The PDK used here is IHP SG13G2 with a modified .lib file: the timing, capacitance and power values were changed, while the .lef, .gds and wire RC files are unchanged. All results below are for the modified .lib, and differ from what the original PDK gives.

<file path="config.mk">
export PLATFORM = ihp-sg13g2
export DESIGN_NAME = store_byte_control_write_data
export DESIGN_NICKNAME = d
export VERILOG_FILES = /design/src/rtl/store_byte_control_write_data.sv
export SDC_FILE = /design/constraint.sdc
export NUM_CORES = 1
export LEC_CHECK = 0
export ABC_AREA = 1
export BUFFER_PORTS_ARGS = -buffer_cell sg13g2_buf_2
export CAP_MARGIN = 10
export CORE_MARGIN = 25
export CORE_UTILIZATION = 28
export CTS_CLUSTER_DIAMETER = 100
export DETAILED_ROUTE_END_ITERATION = 8
export LIB_FILES = /design/modified/sg13g2_stdcell_typ_1p20V_25C.lib
export SLEW_MARGIN = 20
export SYNTH_ARGS = -nofsm -noshare
export SYNTH_HDL_FRONTEND = slang
export SYNTH_SLANG_ARGS = --single-unit
</file>
<file path="constraint.sdc">
create_clock -name clk -period 3.7 [get_ports clk]
set_clock_uncertainty 0.2 [all_clocks]
set_input_delay 0.74 -clock clk [delete_from_list [all_inputs] [get_ports clk]]
set_output_delay 0.74 -clock clk [all_outputs]
set_load 0.01 [all_outputs]
</file>
<file path="src/rtl/store_byte_control_write_data.sv">
// Store byte-lane control: turns a core SB/SH/SW request into one or two
// word-wide SRAM writes with active-low byte enables and lane-shifted data.
// A store that crosses a word boundary is split into two consecutive beats.
module store_byte_control_write_data #(
    parameter int DATA_SIZE = 32,
    parameter int ADDR_SIZE = 14
) (
    input  logic                 clk,
    input  logic                 rst,
    input  logic                 st_valid,
    output logic                 st_ready,
    input  logic [31:0]          st_addr,
    input  logic [DATA_SIZE-1:0] st_data,
    input  logic [1:0]           st_size,
    output logic                 st_done,
    output logic                 st_err,
    input  logic                 mem_stall,
    output logic                 mem_cs,
    output logic [3:0]           mem_web,
    output logic [ADDR_SIZE-1:0] mem_addr,
    output logic [DATA_SIZE-1:0] mem_di
);

    typedef enum logic [1:0] {
        IDLE  = 2'd0,
        BEAT0 = 2'd1,
        BEAT1 = 2'd2
    } state_t;

    state_t state_reg, state_next;

    // Registered outputs and their next values
    logic                 st_ready_reg, st_ready_next;
    logic                 st_done_reg, st_done_next;
    logic                 st_err_reg, st_err_next;
    logic                 mem_cs_reg, mem_cs_next;
    logic [3:0]           mem_web_reg, mem_web_next;
    logic [ADDR_SIZE-1:0] mem_addr_reg, mem_addr_next;
    logic [DATA_SIZE-1:0] mem_di_reg, mem_di_next;

    // Second-beat context captured at accept
    logic                 pend_reg, pend_next;
    logic [3:0]           hi_web_reg, hi_web_next;
    logic [DATA_SIZE-1:0] hi_di_reg, hi_di_next;

    // Accept-time lane computation
    logic [1:0]             off;
    logic [3:0]             mask;
    logic [7:0]             wmask;
    logic [2*DATA_SIZE-1:0] wdata;
    logic [ADDR_SIZE-1:0]   waddr;
    logic                   accept;

    assign accept = st_valid && st_ready_reg;
    assign off    = st_addr[1:0];
    assign waddr  = st_addr[ADDR_SIZE+1:2];

    // Byte mask for the request size before lane shifting
    always_comb begin
        mask = 4'b0000;
        case (st_size)
            2'd0:    mask = 4'b0001;
            2'd1:    mask = 4'b0011;
            2'd2:    mask = 4'b1111;
            default: mask = 4'b0000;
        endcase
    end

    // Shift mask and data into their byte lanes across a two-word window
    always_comb begin
        wmask = {4'b0000, mask} << off;
        wdata = {{DATA_SIZE{1'b0}}, st_data} << {off, 3'b000};
    end

    // Next-state and next-output logic; default is to hold everything
    always_comb begin
        state_next    = state_reg;
        st_ready_next = st_ready_reg;
        st_done_next  = 1'b0;
        st_err_next   = 1'b0;
        mem_cs_next   = mem_cs_reg;
        mem_web_next  = mem_web_reg;
        mem_addr_next = mem_addr_reg;
        mem_di_next   = mem_di_reg;
        pend_next     = pend_reg;
        hi_web_next   = hi_web_reg;
        hi_di_next    = hi_di_reg;

        case (state_reg)
            IDLE: begin
                st_ready_next = 1'b1;
                if (accept) begin
                    if (st_size == 2'd3) begin
                        // Reserved size: flag it and stay ready, no write
                        st_err_next = 1'b1;
                    end else begin
                        state_next    = BEAT0;
                        st_ready_next = 1'b0;
                        mem_cs_next   = 1'b1;
                        mem_addr_next = waddr;
                        mem_web_next  = ~wmask[3:0];
                        mem_di_next   = wdata[DATA_SIZE-1:0];
                        pend_next     = (wmask[7:4] != 4'b0000);
                        hi_web_next   = ~wmask[7:4];
                        hi_di_next    = wdata[2*DATA_SIZE-1:DATA_SIZE];
                    end
                end
            end
            BEAT0: begin
                if (!mem_stall) begin
                    if (pend_reg) begin
                        state_next    = BEAT1;
                        mem_addr_next = mem_addr_reg + 1'b1;
                        mem_web_next  = hi_web_reg;
                        mem_di_next   = hi_di_reg;
                        pend_next     = 1'b0;
                    end else begin
                        state_next    = IDLE;
                        st_ready_next = 1'b1;
                        st_done_next  = 1'b1;
                        mem_cs_next   = 1'b0;
                        mem_web_next  = 4'hF;
                    end
                end
            end
            BEAT1: begin
                if (!mem_stall) begin
                    state_next    = IDLE;
                    st_ready_next = 1'b1;
                    st_done_next  = 1'b1;
                    mem_cs_next   = 1'b0;
                    mem_web_next  = 4'hF;
                end
            end
            default: begin
                state_next    = IDLE;
                st_ready_next = 1'b1;
                mem_cs_next   = 1'b0;
                mem_web_next  = 4'hF;
            end
        endcase
    end

    // State and output registers with synchronous active-low reset
    always_ff @(posedge clk) begin
        if (!rst) begin
            state_reg    <= IDLE;
            st_ready_reg <= 1'b0;
            st_done_reg  <= 1'b0;
            st_err_reg   <= 1'b0;
            mem_cs_reg   <= 1'b0;
            mem_web_reg  <= 4'hF;
            mem_addr_reg <= '0;
            mem_di_reg   <= '0;
            pend_reg     <= 1'b0;
            hi_web_reg   <= 4'hF;
            hi_di_reg    <= '0;
        end else begin
            state_reg    <= state_next;
            st_ready_reg <= st_ready_next;
            st_done_reg  <= st_done_next;
            st_err_reg   <= st_err_next;
            mem_cs_reg   <= mem_cs_next;
            mem_web_reg  <= mem_web_next;
            mem_addr_reg <= mem_addr_next;
            mem_di_reg   <= mem_di_next;
            pend_reg     <= pend_next;
            hi_web_reg   <= hi_web_next;
            hi_di_reg    <= hi_di_next;
        end
    end

    assign st_ready = st_ready_reg;
    assign st_done  = st_done_reg;
    assign st_err   = st_err_reg;
    assign mem_cs   = mem_cs_reg;
    assign mem_web  = mem_web_reg;
    assign mem_addr = mem_addr_reg;
    assign mem_di   = mem_di_reg;

endmodule

</file>
<file path="ihp-sg13g2_excerpts/config.mk">
# Excerpt of ihp-sg13g2/config.mk
# The design's config.mk overrides what is set with ?=.
export DONT_USE_CELLS += \
sg13g2_lgcp_1 \
sg13g2_sighold \
sg13g2_slgcp_1 \
sg13g2_dfrbp_2
export CORE_MARGIN ?= 17.5
export PLACE_DENSITY ?= 0.65
export MIN_ROUTING_LAYER    ?= Metal2
export MAX_ROUTING_LAYER    ?= Metal5
</file>
<file path="ihp-sg13g2_excerpts/tech.lef">
# Excerpt of ihp-sg13g2/lef/sg13g2_tech.lef
LAYER Metal2
  TYPE ROUTING ;
  DIRECTION VERTICAL ;
  PITCH 0.48 ;
  WIDTH 0.20 ;
END Metal2
LAYER Metal3
  TYPE ROUTING ;
  DIRECTION HORIZONTAL ;
  PITCH 0.42 ;
  WIDTH 0.20 ;
END Metal3
LAYER Metal4
  TYPE ROUTING ;
  DIRECTION VERTICAL ;
  PITCH 0.48 ;
  WIDTH 0.20 ;
END Metal4
LAYER Metal5
  TYPE ROUTING ;
  DIRECTION HORIZONTAL ;
  PITCH 0.42 ;
  WIDTH 0.20 ;
END Metal5
# Excerpt of ihp-sg13g2/lef/sg13g2_stdcell.lef
SITE CoreSite
  CLASS CORE ;
  SIZE 0.48 BY 3.78 ;
END CoreSite
</file>
<file path="ihp-sg13g2_excerpts/setRC.tcl">
# Excerpt of ihp-sg13g2/setRC.tcl
# Resistance in kohm and capacitance in pF, per um of wire. Final timing uses extracted values instead.
set_layer_rc -layer Metal2 -resistance 2.53519E-03 -capacitance 1.69121E-04
set_layer_rc -layer Metal3 -resistance 1.54329E-03 -capacitance 1.82832E-04
set_layer_rc -layer Metal4 -resistance 6.31424E-04 -capacitance 1.66454E-04
set_layer_rc -layer Metal5 -resistance 6.84051E-04 -capacitance 8.57431E-05
set_wire_rc -signal -resistance 2.07259E-03 -capacitance 1.73072E-04
set_wire_rc -clock -resistance 2.48603E-03 -capacitance 1.44812E-04
</file>
<file path="ihp-sg13g2_excerpts/modified/cells.lib">
/* Modified .lib (not the original IHP SG13G2 values) */
/* An excerpt, not the whole library; the values are the modified ones that the flow read. Cells:
   for some kinds of gate, the type with the most instances after synthesis of the first run. Some
   cells of the worst setup path after synthesis of the first run are included. Some of that path's
   arcs have their delay table, with only the index points near the path's slews and loads. The
   other tables are samples, cut to their first index points. Other cells, attributes and tables are
   omitted. */
/* /design/modified/sg13g2_stdcell_typ_1p20V_25C.lib (modified) */
library (sg13g2_stdcell_typ_1p20V_25C) {
  delay_model : table_lookup;
  capacitive_load_unit (1,pf);
  leakage_power_unit : "1pW";
  time_unit : "1ns";
  voltage_unit : "1V";
  input_threshold_pct_fall : 50;
  input_threshold_pct_rise : 50;
  nom_voltage : 1.2;
  output_threshold_pct_fall : 50;
  output_threshold_pct_rise : 50;
  slew_lower_threshold_pct_fall : 20;
  slew_lower_threshold_pct_rise : 20;
  slew_upper_threshold_pct_fall : 80;
  slew_upper_threshold_pct_rise : 80;
  power_lut_template (POWER_7x7ds1) {
    variable_1 : input_transition_time;
    variable_2 : total_output_net_capacitance;
  }
  lu_table_template (TIMING_DELAY_7x7ds1) {
    variable_1 : input_net_transition;
    variable_2 : total_output_net_capacitance;
  }
  power_lut_template (passive_POWER_7x1ds1) {
    variable_1 : input_transition_time;
  }
  cell (sg13g2_a21oi_1) {
    area : 9.072;
    cell_leakage_power : 116.767;
    pin (Y) {
      direction : "output";
      function : "!((A1*A2)+B1)";
      max_capacitance : 0.3;
      timing () {
        related_pin : "A1";
        timing_sense : negative_unate;
        timing_type : combinational;
        cell_rise (TIMING_DELAY_7x7ds1) {
          index_1 ("0.0186, 0.0966, 0.174");
          index_2 ("0.001, 0.0234");
          values ( \
            "0.0408119, 0.155472", \
            "0.0632036, 0.183711", \
            "0.0754608, 0.207453" \
          );
        }
      }
      internal_power () {
        related_pin : "B1";
        rise_power (POWER_7x7ds1) {
          index_1 ("0.0186, 0.0966, 0.174");
          index_2 ("0.001, 0.0234");
          values ( \
            "0.00200635, 0.00240666", \
            "0.00195317, 0.00218401", \
            "0.00209094, 0.00211552" \
          );
        }
      }
    }
    pin (A1) {
      direction : "input";
      capacitance : 0.00325503;
    }
    pin (A2) {
      direction : "input";
      capacitance : 0.00329345;
    }
    pin (B1) {
      direction : "input";
      capacitance : 0.00310855;
    }
  }
  cell (sg13g2_and2_1) {
    area : 9.072;
    cell_leakage_power : 123.849;
    pin (X) {
      direction : "output";
      function : "(A*B)";
      max_capacitance : 0.3;
      timing () {
        related_pin : "A";
        timing_sense : positive_unate;
        timing_type : combinational;
        cell_rise (TIMING_DELAY_7x7ds1) {
          index_1 ("0.0186, 0.0966");
          index_2 ("0.001, 0.0234, 0.039");
          values ( \
            "0.0682864, 0.139134, 0.184149", \
            "0.101442, 0.173292, 0.218228" \
          );
        }
      }
    }
    pin (A) {
      direction : "input";
      capacitance : 0.00193235;
    }
    pin (B) {
      direction : "input";
      capacitance : 0.00192745;
    }
  }
  cell (sg13g2_buf_1) {
    area : 7.2576;
    cell_leakage_power : 71.7061;
    pin (X) {
      direction : "output";
      function : "A";
      max_capacitance : 0.3;
    }
    pin (A) {
      direction : "input";
      capacitance : 0.00190125;
    }
  }
  cell (sg13g2_buf_4) {
    area : 14.5152;
    pin (X) {
      direction : "output";
      function : "A";
      max_capacitance : 1.2;
      timing () {
        related_pin : "A";
        timing_sense : positive_unate;
        timing_type : combinational;
        cell_rise (TIMING_DELAY_7x7ds1) {
          index_1 ("0.0186, 0.0966");
          index_2 ("0.001, 0.0936");
          values ( \
            "0.0843266, 0.174302", \
            "0.133949, 0.225331" \
          );
        }
      }
    }
    pin (A) {
      direction : "input";
      capacitance : 0.00310981;
    }
  }
  cell (sg13g2_dfrbpq_1) {
    area : 48.9888;
    cell_leakage_power : 556.462;
    pin (Q) {
      direction : "output";
      function : "IQ";
      max_capacitance : 0.3;
      timing () {
        related_pin : "CLK";
        timing_sense : non_unate;
        timing_type : rising_edge;
        cell_rise (TIMING_DELAY_7x7ds1) {
          index_1 ("0.0186, 0.0966, 0.174");
          index_2 ("0.001, 0.0234, 0.039");
          values ( \
            "0.123486, 0.175029, 0.209249", \
            "0.153168, 0.205165, 0.239476", \
            "0.173446, 0.225348, 0.25965" \
          );
        }
      }
    }
    pin (CLK) {
      direction : "input";
      capacitance : 0.00312974;
      internal_power () {
        rise_power (passive_POWER_7x1ds1) {
          index_1 ("0.0186, 0.0966");
          values ( \
            "0.00718042, 0.00692933" \
          );
        }
      }
    }
    pin (D) {
      direction : "input";
      capacitance : 0.00160417;
    }
    pin (RESET_B) {
      direction : "input";
      capacitance : 0.00574793;
    }
    ff (IQ,IQN) {
      clear : "RESET_B'";
      clocked_on : "CLK";
      next_state : "D";
    }
  }
  cell (sg13g2_inv_1) {
    area : 5.4432;
    cell_leakage_power : 63.6332;
    pin (Y) {
      direction : "output";
      function : "!(A)";
      max_capacitance : 0.3;
      timing () {
        related_pin : "A";
        timing_sense : negative_unate;
        timing_type : combinational;
        cell_rise (TIMING_DELAY_7x7ds1) {
          index_1 ("0.0186, 0.0966, 0.174");
          index_2 ("0.001, 0.0234, 0.039");
          values ( \
            "0.0248833, 0.102725, 0.155046", \
            "0.0481984, 0.154129, 0.208534", \
            "0.0598458, 0.194846, 0.255597" \
          );
        }
      }
    }
    pin (A) {
      direction : "input";
      capacitance : 0.00278143;
    }
  }
  cell (sg13g2_nand2_1) {
    area : 7.2576;
    cell_leakage_power : 76.3709;
    pin (Y) {
      direction : "output";
      function : "!(A*B)";
      max_capacitance : 0.3;
      timing () {
        related_pin : "A";
        timing_sense : negative_unate;
        timing_type : combinational;
        cell_fall (TIMING_DELAY_7x7ds1) {
          index_1 ("0.0186, 0.0966, 0.174");
          index_2 ("0.001, 0.0234");
          values ( \
            "0.0280388, 0.115452", \
            "0.049226, 0.154007", \
            "0.0611686, 0.187114" \
          );
        }
      }
    }
    pin (A) {
      direction : "input";
      capacitance : 0.00323224;
    }
    pin (B) {
      direction : "input";
      capacitance : 0.00333549;
    }
  }
  cell (sg13g2_nor2_1) {
    area : 7.2576;
    cell_leakage_power : 43.9495;
    pin (Y) {
      direction : "output";
      function : "!(A+B)";
      max_capacitance : 0.3;
      timing () {
        related_pin : "A";
        timing_sense : negative_unate;
        timing_type : combinational;
        cell_fall (TIMING_DELAY_7x7ds1) {
          index_1 ("0.0186, 0.0966");
          index_2 ("0.001, 0.0234, 0.039");
          values ( \
            "0.0231352, 0.0705267, 0.102356", \
            "0.0473218, 0.113387, 0.14759" \
          );
        }
      }
      timing () {
        related_pin : "B";
        timing_sense : negative_unate;
        timing_type : combinational;
        cell_rise (TIMING_DELAY_7x7ds1) {
          index_1 ("0.0186, 0.0966");
          index_2 ("0.001, 0.0234");
          values ( \
            "0.0326082, 0.154453", \
            "0.0536528, 0.186933" \
          );
        }
      }
      internal_power () {
        related_pin : "B";
        rise_power (POWER_7x7ds1) {
          index_1 ("0.0186, 0.0966, 0.174");
          index_2 ("0.001, 0.0234");
          values ( \
            "0.0021685, 0.0025741", \
            "0.00208752, 0.0023282", \
            "0.00223711, 0.00230673" \
          );
        }
      }
    }
    pin (A) {
      direction : "input";
      capacitance : 0.00243254;
    }
    pin (B) {
      direction : "input";
      capacitance : 0.00233525;
    }
  }
  cell (sg13g2_o21ai_1) {
    area : 9.072;
    cell_leakage_power : 73.4512;
    pin (Y) {
      direction : "output";
      function : "!((A1+A2)*B1)";
      max_capacitance : 0.3;
      timing () {
        related_pin : "A1";
        timing_sense : negative_unate;
        timing_type : combinational;
        cell_rise (TIMING_DELAY_7x7ds1) {
          index_1 ("0.0186, 0.0966, 0.174");
          index_2 ("0.001, 0.0234");
          values ( \
            "0.0641678, 0.214682", \
            "0.0915344, 0.245791", \
            "0.109329, 0.272414" \
          );
        }
      }
    }
    pin (A1) {
      direction : "input";
      capacitance : 0.00343898;
    }
    pin (A2) {
      direction : "input";
      capacitance : 0.00340741;
    }
    pin (B1) {
      direction : "input";
      capacitance : 0.00327382;
    }
  }
  cell (sg13g2_tiehi) {
    area : 7.2576;
    cell_leakage_power : 59.8081;
    pin (L_HI) {
      direction : "output";
      function : "1";
    }
  }
  cell (sg13g2_xnor2_1) {
    area : 14.5152;
    cell_leakage_power : 165.552;
    pin (Y) {
      direction : "output";
      function : "!(A^B)";
      max_capacitance : 0.3;
      timing () {
        related_pin : "A";
        timing_sense : non_unate;
        timing_type : combinational;
        cell_rise (TIMING_DELAY_7x7ds1) {
          index_1 ("0.0186, 0.0966");
          index_2 ("0.001, 0.0234");
          values ( \
            "0.042429, 0.145404", \
            "0.0639115, 0.170495" \
          );
        }
      }
    }
    pin (A) {
      direction : "input";
      capacitance : 0.00652128;
    }
    pin (B) {
      direction : "input";
      capacitance : 0.00590244;
    }
  }
}
</file>
Results with the modified .lib:
# Cells and area after synthesis of the first run, for the excerpt's cell types
# synth_cells_by_type
cell_type	count	area_um2
a21oi_1	98	889.1
nor2_1	89	645.9
dfrbpq_1	84	4115.1
inv_1	68	370.1
o21ai_1	61	553.4
buf_1	32	232.2
nand2_1	25	181.4
and2_1	8	72.6
buf_4	4	58.1
xnor2_1	2	29.0
tiehi	1	7.3
types not in the excerpt (19)	137	1396.0
total	609	8550.2

# Cell delays on the worst setup path before layout of the first run
# No wires, ideal clock.
# synth_launch
path_kind	input to register
port_arrival_ns	0.7400
# synth_arcs
cell_type	arc	edges	input_slew_ns	fanout	output_load_pF	cell_delay_ns	t_out_ns
inv_1	A to Y	fall to rise	0.0000	2	0.0048	0.0314	0.7714
nor2_1	A to Y	rise to fall	0.0289	3	0.0082	0.0424	0.8138
nor2_1	B to Y	fall to rise	0.0347	2	0.0057	0.0628	0.8767
nand2_1	A to Y	rise to fall	0.0623	2	0.0054	0.0592	0.9359
a21oi_1	A1 to Y	fall to rise	0.0529	1	0.0022	0.0571	0.9930
buf_2	A to X	rise to rise	0.0422	5	0.0201	0.1152	1.1082
buf_4	A to X	rise to rise	0.0628	10	0.0313	0.1422	1.2503
buf_2	A to X	rise to rise	0.0587	10	0.0322	0.1470	1.3973
a21oi_1	A1 to Y	rise to fall	0.0910	1	0.0016	0.0605	1.4578
# synth_capture
arrival_ns	1.4578
t_required_ns	3.4019
setup_slack_ns	1.9441

Results with the modified .lib:
==> results of run 1 <==
[per-stage QoR]
| step | hold slack, ps | power [mW] | util (%) | instances |
|---|---|---|---|---|
| after floorplan | 29.95 | 1.035 | - | 692 |
| after global placement | 41.47 | 1.143 | 34.47 | 821 |
| after detailed placement | 43.72 | 1.147 | 34.47 | 821 |
| after CTS | 51.79 | 2.170 | 37.59 | 850 |
| after global routing | 64.27 | 2.250 | 37.59 | 850 |
| final | 51.65 | 2.153 | 37.59 | 850 |
[cell type report]
class	instances	area (µm²)
Sequential cell	84	4115
Timing Repair Buffer	175	1464
Clock buffer	29	923.5
Multi-Input combinational cell	406	3622
Tie cell	84	609.6
Inverter	72	406.4
Fill cell	1985	18500
[cells in the final DEF (no fill, tap or decap), types with 2 or more instances in the layout]
master,n
a21o_1,3
a21oi_1,98
a221oi_1,5
a22oi_1,28
and2_1,8
buf_1,68
buf_16,16
buf_2,107
buf_4,12
dfrbpq_1,84
inv_1,68
inv_2,2
inv_4,2
nand2_1,25
nand2b_1,2
nand3_1,5
nand4_1,2
nor2_1,89
nor2_2,2
nor2b_1,21
nor2b_2,2
nor3_1,46
nor3_2,3
nor4_1,2
o21ai_1,61
tiehi,84
xnor2_1,2
[kinds of logic after synthesis]
logic type	synth area share, %
AND/OR/NAND/NOR	20.29
AO/OA/AOI/OAI	21.72
buffers and inverters	9.443
flip-flops	48.13
XOR/XNOR	0.3395
other	0.08488
[per-layer routing]
| metal | share of wire (%) | GRT usage (%) |
|---|---|---|
| Metal2 | 53 | 14.06 |
| Metal3 | 45 | 9.073 |
| Metal4 | 1.8 | 0.1115 |
| Metal5 | 0.023 | 0 |
[power groups by stage]
stage	sequential (mW)	combinational [mW]	clock, mW
global placement	0.880	0.262	0
finish	0.873	0.262	1.02
detailed placement	0.882	0.264	0
floorplan	0.886	0.149	0
CTS	0.874	0.266	1.03
global route	0.878	0.299	1.07
[worst max path at each step]
| stage | start | end | slack, ps | cells past startpoint |
|---|---|---|---|---|
| after detailed placement | st_size[0] | mem_di[28] | 1050 | 11 |
| after floorplan | st_size[1] | mem_di[10] | 1940 | 9 |
| final | st_size[0] | mem_di[11] | 1450 | 11 |
| after CTS | st_size[0] | mem_di[28] | 1400 | 11 |
| after global routing | st_size[0] | mem_di[28] | 1250 | 11 |
| after global placement | st_size[0] | mem_di[11] | 1110 | 11 |
[worst max-delay path, stage by stage]
cell and delay (ps):
buf_2 80, inv_1 50, nor2_1 50, nor2_1 80
nand2_1 100, a21oi_1 300, buf_1 270, buf_1 220
buf_1 220, o21ai_1 110, a21oi_1 70
==> run metrics, run 1 <==
well tap count=0; via count=4574; drt total wl=21.33 mm; Metal4 WL=374 µm; terminus of the critical flop-to-flop path=mem_di[11]; Cell variety after synth=30; slew of the pin with the lowest slew margin=343.9 ps; Final HPWL DP=17.48 mm; Comb power frac=12.2%; Metal3 wire length=9.556 mm; Worst Hold Class=flop to flop; First-pass DRT Iterations=4; arrival time worst endpoint=2290 ps; count leader, synth=a21oi_1; Post-CTS Setup Bufs=0; synth top area cells=dfrbpq_1 (48%), a21oi_1 (10%), nor2_1 (7.6%), o21ai_1 (6.5%), nor3_1 (4.9%); Worst Hold Path Cells=2; sw power=0.5033 mW; CTS Hold Bufs=0; min-delay src=hi_di_reg[16]; Cell Int Power=1.649 mW; flip-flop count of the largest register after layout=32; mean post-synth cell area=14.04 µm²; dominant cell type by area after synthesis=dfrbpq_1; crit path capture type=flop; initial antenna violation count=0; Sink Count=84; Startpoint Class=input port; hold path endpoint=hi_di_reg[16]; Final Wtd Congestion=0.5125; initial core utilization=28.85%; failing checks=fanout limit; ys flop type=dfrbpq_1; cell area after synthesis=8551 µm²; Clock Tree Buf Depth=2; Leakage=1204 nW; FF+latch count, synth=84; DP Worst Slack=1050 ps; Ys Warns=1; total grt overflow=0; crit share post-route=60.74%; Num CTS Buffers=17; Starting DRT DRC Count=188; clock power share=47.3%; Die Ht=224.8 µm; TritonCTS clock tree=built; power per cell area=193.3 nW/µm²; Crit Path Max Fanout=8; Clk pin slew, worst setup/hold paths=40 ps; IO Pins=124; number of gates resized after CTS=0; Final min period=2247 ps; synth cell count leaders=a21oi_1 (98), nor2_1 (89), dfrbpq_1 (84); fin. max-slew vios=0; r2r setup slk=1580 ps; FP Rows=45; Worst-Skew Late Latency=340 ps; Final setup viols=0; # Max-Cap Violations=0; switch share=23.37%; max-fanout violation count=1; GRT Total Usage=5.678%; Gate Count Post-Synth=609; Metal2 Routed Length=11.39 mm; Max H-tree Level=4; Yosys top cell area share=48.13%; vias in the first global route=4772; cell area after layout=11140 µm²; first-pass GRT wire length=32.31 mm; outcome=finished, violations left; largest net degree at the start of global routing=17; VDD IR-drop max=3543 µV; Crit Path Class=input port to flop; layout overhead on the synthesized area=30.28%; routed vias/inst=5.381; Fin Setup TNS=0 ps; final worst slack=1453 ps; Reg power frac=40.5%; R2R cell count=11; worst relative slew slack=86.28%; Root Buffer=buf_8; I/O Buffers=107; RSZ-0062 raised after global routing=false; final net count=910; number of inserted diodes=0; ANT nets after route=0; drt drc=0; wire per inst=25.09 µm; post-synthesis sequential area ratio=48.13%; placed inst area=10220 µm²; core region area=29640 µm²; maximum operating frequency=0.4450 GHz; fraction of layout cells with a size suffix above 1=17.41%; Die ar.=50510 µm²; CP Data Required Time=3740 ps; Fin. Hold Viols=0; die width=224.8 µm; reg-to-reg startpoint=state_reg[0]
Note: power is estimated with default switching activity, not from simulation.
==> inputs of run 2 (changes only) <==
Clock period 3.7 ns to 1.96 ns, I/O delays scaled along.
Results with the modified .lib:
==> run 2 against run 1 <==
Net effect:
- the run still ends with fanout limit unresolved
- sequential power is 89% higher
- largest cell class unchanged
- critical path depth is 1 lower
- sequential share of layout area is 0.30 points lower
- power is 88% higher
- design area is 0.81% higher
- wire length is 2.4% higher
- largest power group unchanged
- cell count is 1.1% higher
==> run metrics, run 2 (synthesis results as in run 1) <==
IO Pins=124 (unchanged); Starting DRT DRC Count=211 (was 188); slew of the pin with the lowest slew margin=252.8 ps (was 343.9 ps); total grt overflow=0 (unchanged); Crit Path Class=input port to flop (unchanged); outcome=finished, violations left (unchanged); ANT nets after route=0 (unchanged); arrival time worst endpoint=1850 ps (was 2290 ps); drt drc=0 (unchanged); CP max stage cell=dlygate4sd3_1 (was a21oi_1); Hold WS=31.20 ps (was 51.65 ps); Placed Cells=829 (was 821); utilization after layout=37.89% (was 37.59%); number of inserted diodes=0 (unchanged); Root Buffer=buf_8 (unchanged); initial antenna violation count=0 (unchanged); Final HPWL DP=17.82 mm (was 17.48 mm); CP peak stage delay=440 ps (was 300 ps); I/O Buffers=107 (unchanged); largest net degree at the start of global routing=17 (unchanged); first-pass GRT wire length=32.89 mm (was 32.31 mm); Die ar.=50510 µm² (unchanged); Num CTS Buffers=17 (unchanged); Max H-tree Level=4 (unchanged); most frequent cells in the layout=buf_2 (116), a21oi_1 (98), nor2_1 (89) (was buf_2 (107), a21oi_1 (98), nor2_1 (89)); well tap count=0 (unchanged); number of gates resized after CTS=0 (unchanged); core region area=29640 µm² (unchanged); Post-CTS Setup Bufs=0 (unchanged); Top cell by count, worst path=buf_2 (was buf_1); Crit Path Max Fanout=7 (was 8); Final Wtd Congestion=0.5212 (was 0.5125); Die Ht=224.8 µm (unchanged); CP cell instances=dlygate4sd3_1 > buf_2 > inv_1 > nand2_1 > a21oi_1 > buf_2 > buf_2 > buf_1 > o21ai_1 > a21oi_1 (was buf_2 > inv_1 > nor2_1 > nor2_1 > nand2_1 > a21oi_1 > buf_1 > buf_1 > buf_1 > o21ai_1 > a21oi_1); RSZ-0062 raised after global routing=false (unchanged); First-pass DRT Iterations=4 (unchanged); die width=224.8 µm (unchanged); TritonCTS clock tree=built (unchanged); maximum operating frequency=0.5521 GHz; # Max-Cap Violations=0 (unchanged); worst relative slew slack=89.92% (was 86.28%); vias in the first global route=4781 (was 4772); Final min period=1811 ps; via count=4605 (was 4574); initial core utilization=28.85% (unchanged); PnR Total Power=4.051 mW (was 2.153 mW); WP buf/inv=6 (was 5); wire per inst=25.42 µm (was 25.09 µm); fin. max-slew vios=0 (unchanged); drt total wl=21.84 mm (was 21.33 mm); GRT Total Usage=5.839% (was 5.678%); Startpoint Class=input port (unchanged); power per cell area=360.7 nW/µm² (was 193.3 nW/µm²); flip-flop count of the largest register after layout=32 (unchanged); routed vias/inst=5.361 (was 5.381); failing checks=fanout limit (unchanged); VDD IR-drop max=4261 µV (was 3543 µV); delay-heaviest family, CP=buffers and inverters (unchanged); CP Data Required Time=2000 ps (was 3740 ps); Fillers=1946 (was 1985); Non-Filler Instances=859 (was 850); DP Worst Slack=138.7 ps (was 1050 ps); layout overhead on the synthesized area=31.34% (was 30.28%); Worst Hold Class=input port to flop (was flop to flop); final net count=919 (was 910); placed inst area=10290 µm² (was 10220 µm²); crit share post-route=92.41%; CTS Hold Bufs=1 (was 0); FP Rows=45 (unchanged); Clk pin slew, worst setup/hold paths=30 ps (was 40 ps); final worst slack=148.8 ps (was 1453 ps); Sink Count=84 (unchanged); Leakage=1202 nW (was 1204 nW); Fin Setup TNS=0 ps (unchanged); max-fanout violation count=1 (unchanged); cell area after layout=11230 µm² (was 11140 µm²); Worst-Skew Late Latency=340 ps (about the same); fraction of layout cells with a size suffix above 1=18.28% (was 17.41%); Clock Tree Buf Depth=2 (unchanged); Final setup viols=0 (unchanged); Fin. Hold Viols=0 (unchanged); commonest non-fill, non-tap cell in the layout=buf_2 (unchanged); crit path capture type=flop (unchanged)
## run 2: changes by cell type in the layout (fill, tap and decap cells not counted)
cell / before / now
buf_1: 68 / 67
buf_2: 107 / 116
dlygate4sd3_1: 0 / 1
## run 2: worst reg2reg max path, stage delays in order, from the launching register on
cell      delay (ps)
dfrbpq_1         150
inv_1             40
nor2_1           160
buf_1            220
buf_1            240
buf_1            280
a22oi_1          140
a21oi_1           90
## run 2: path summary, 6_finish.rpt
check,startpoint,endpoint,slack [ps],depth (start not counted)
worst max-delay path,mem_stall,mem_di[10],150,10
worst min-delay path,st_addr[3],mem_addr[1],30,3
worst max register to register,state_reg[0],mem_di[10],350,7
worst min register to register,mem_web[3],mem_web[3],50,1
## run 2: final cells by class
| cell class | instances | area, µm² | area share (%) |
|---|---|---|---|
| inverters | 72 | 406.4 | 3.619 |
| clock buffers | 29 | 923.5 | 8.223 |
| multi-input cells | 406 | 3622 | 32.25 |
| repair buffers | 184 | 1555 | 13.84 |
| flip-flops and latches | 84 | 4115 | 36.64 |
| tie cells | 84 | 609.6 | 5.428 |
## run 2: power breakdown
group | internal, mW | switching, mW | total (mW)
registers | 1.60 | 0.0447 | 1.65
clock network | 1.33 | 0.571 | 1.90
logic | 0.188 | 0.316 | 0.504
## run 2: metal layers
layer	routed length (µm)	GRT usage, %
Metal2	11570	14.48
Metal4	678	0
Metal3	9587	9.403
Metal5	0	0
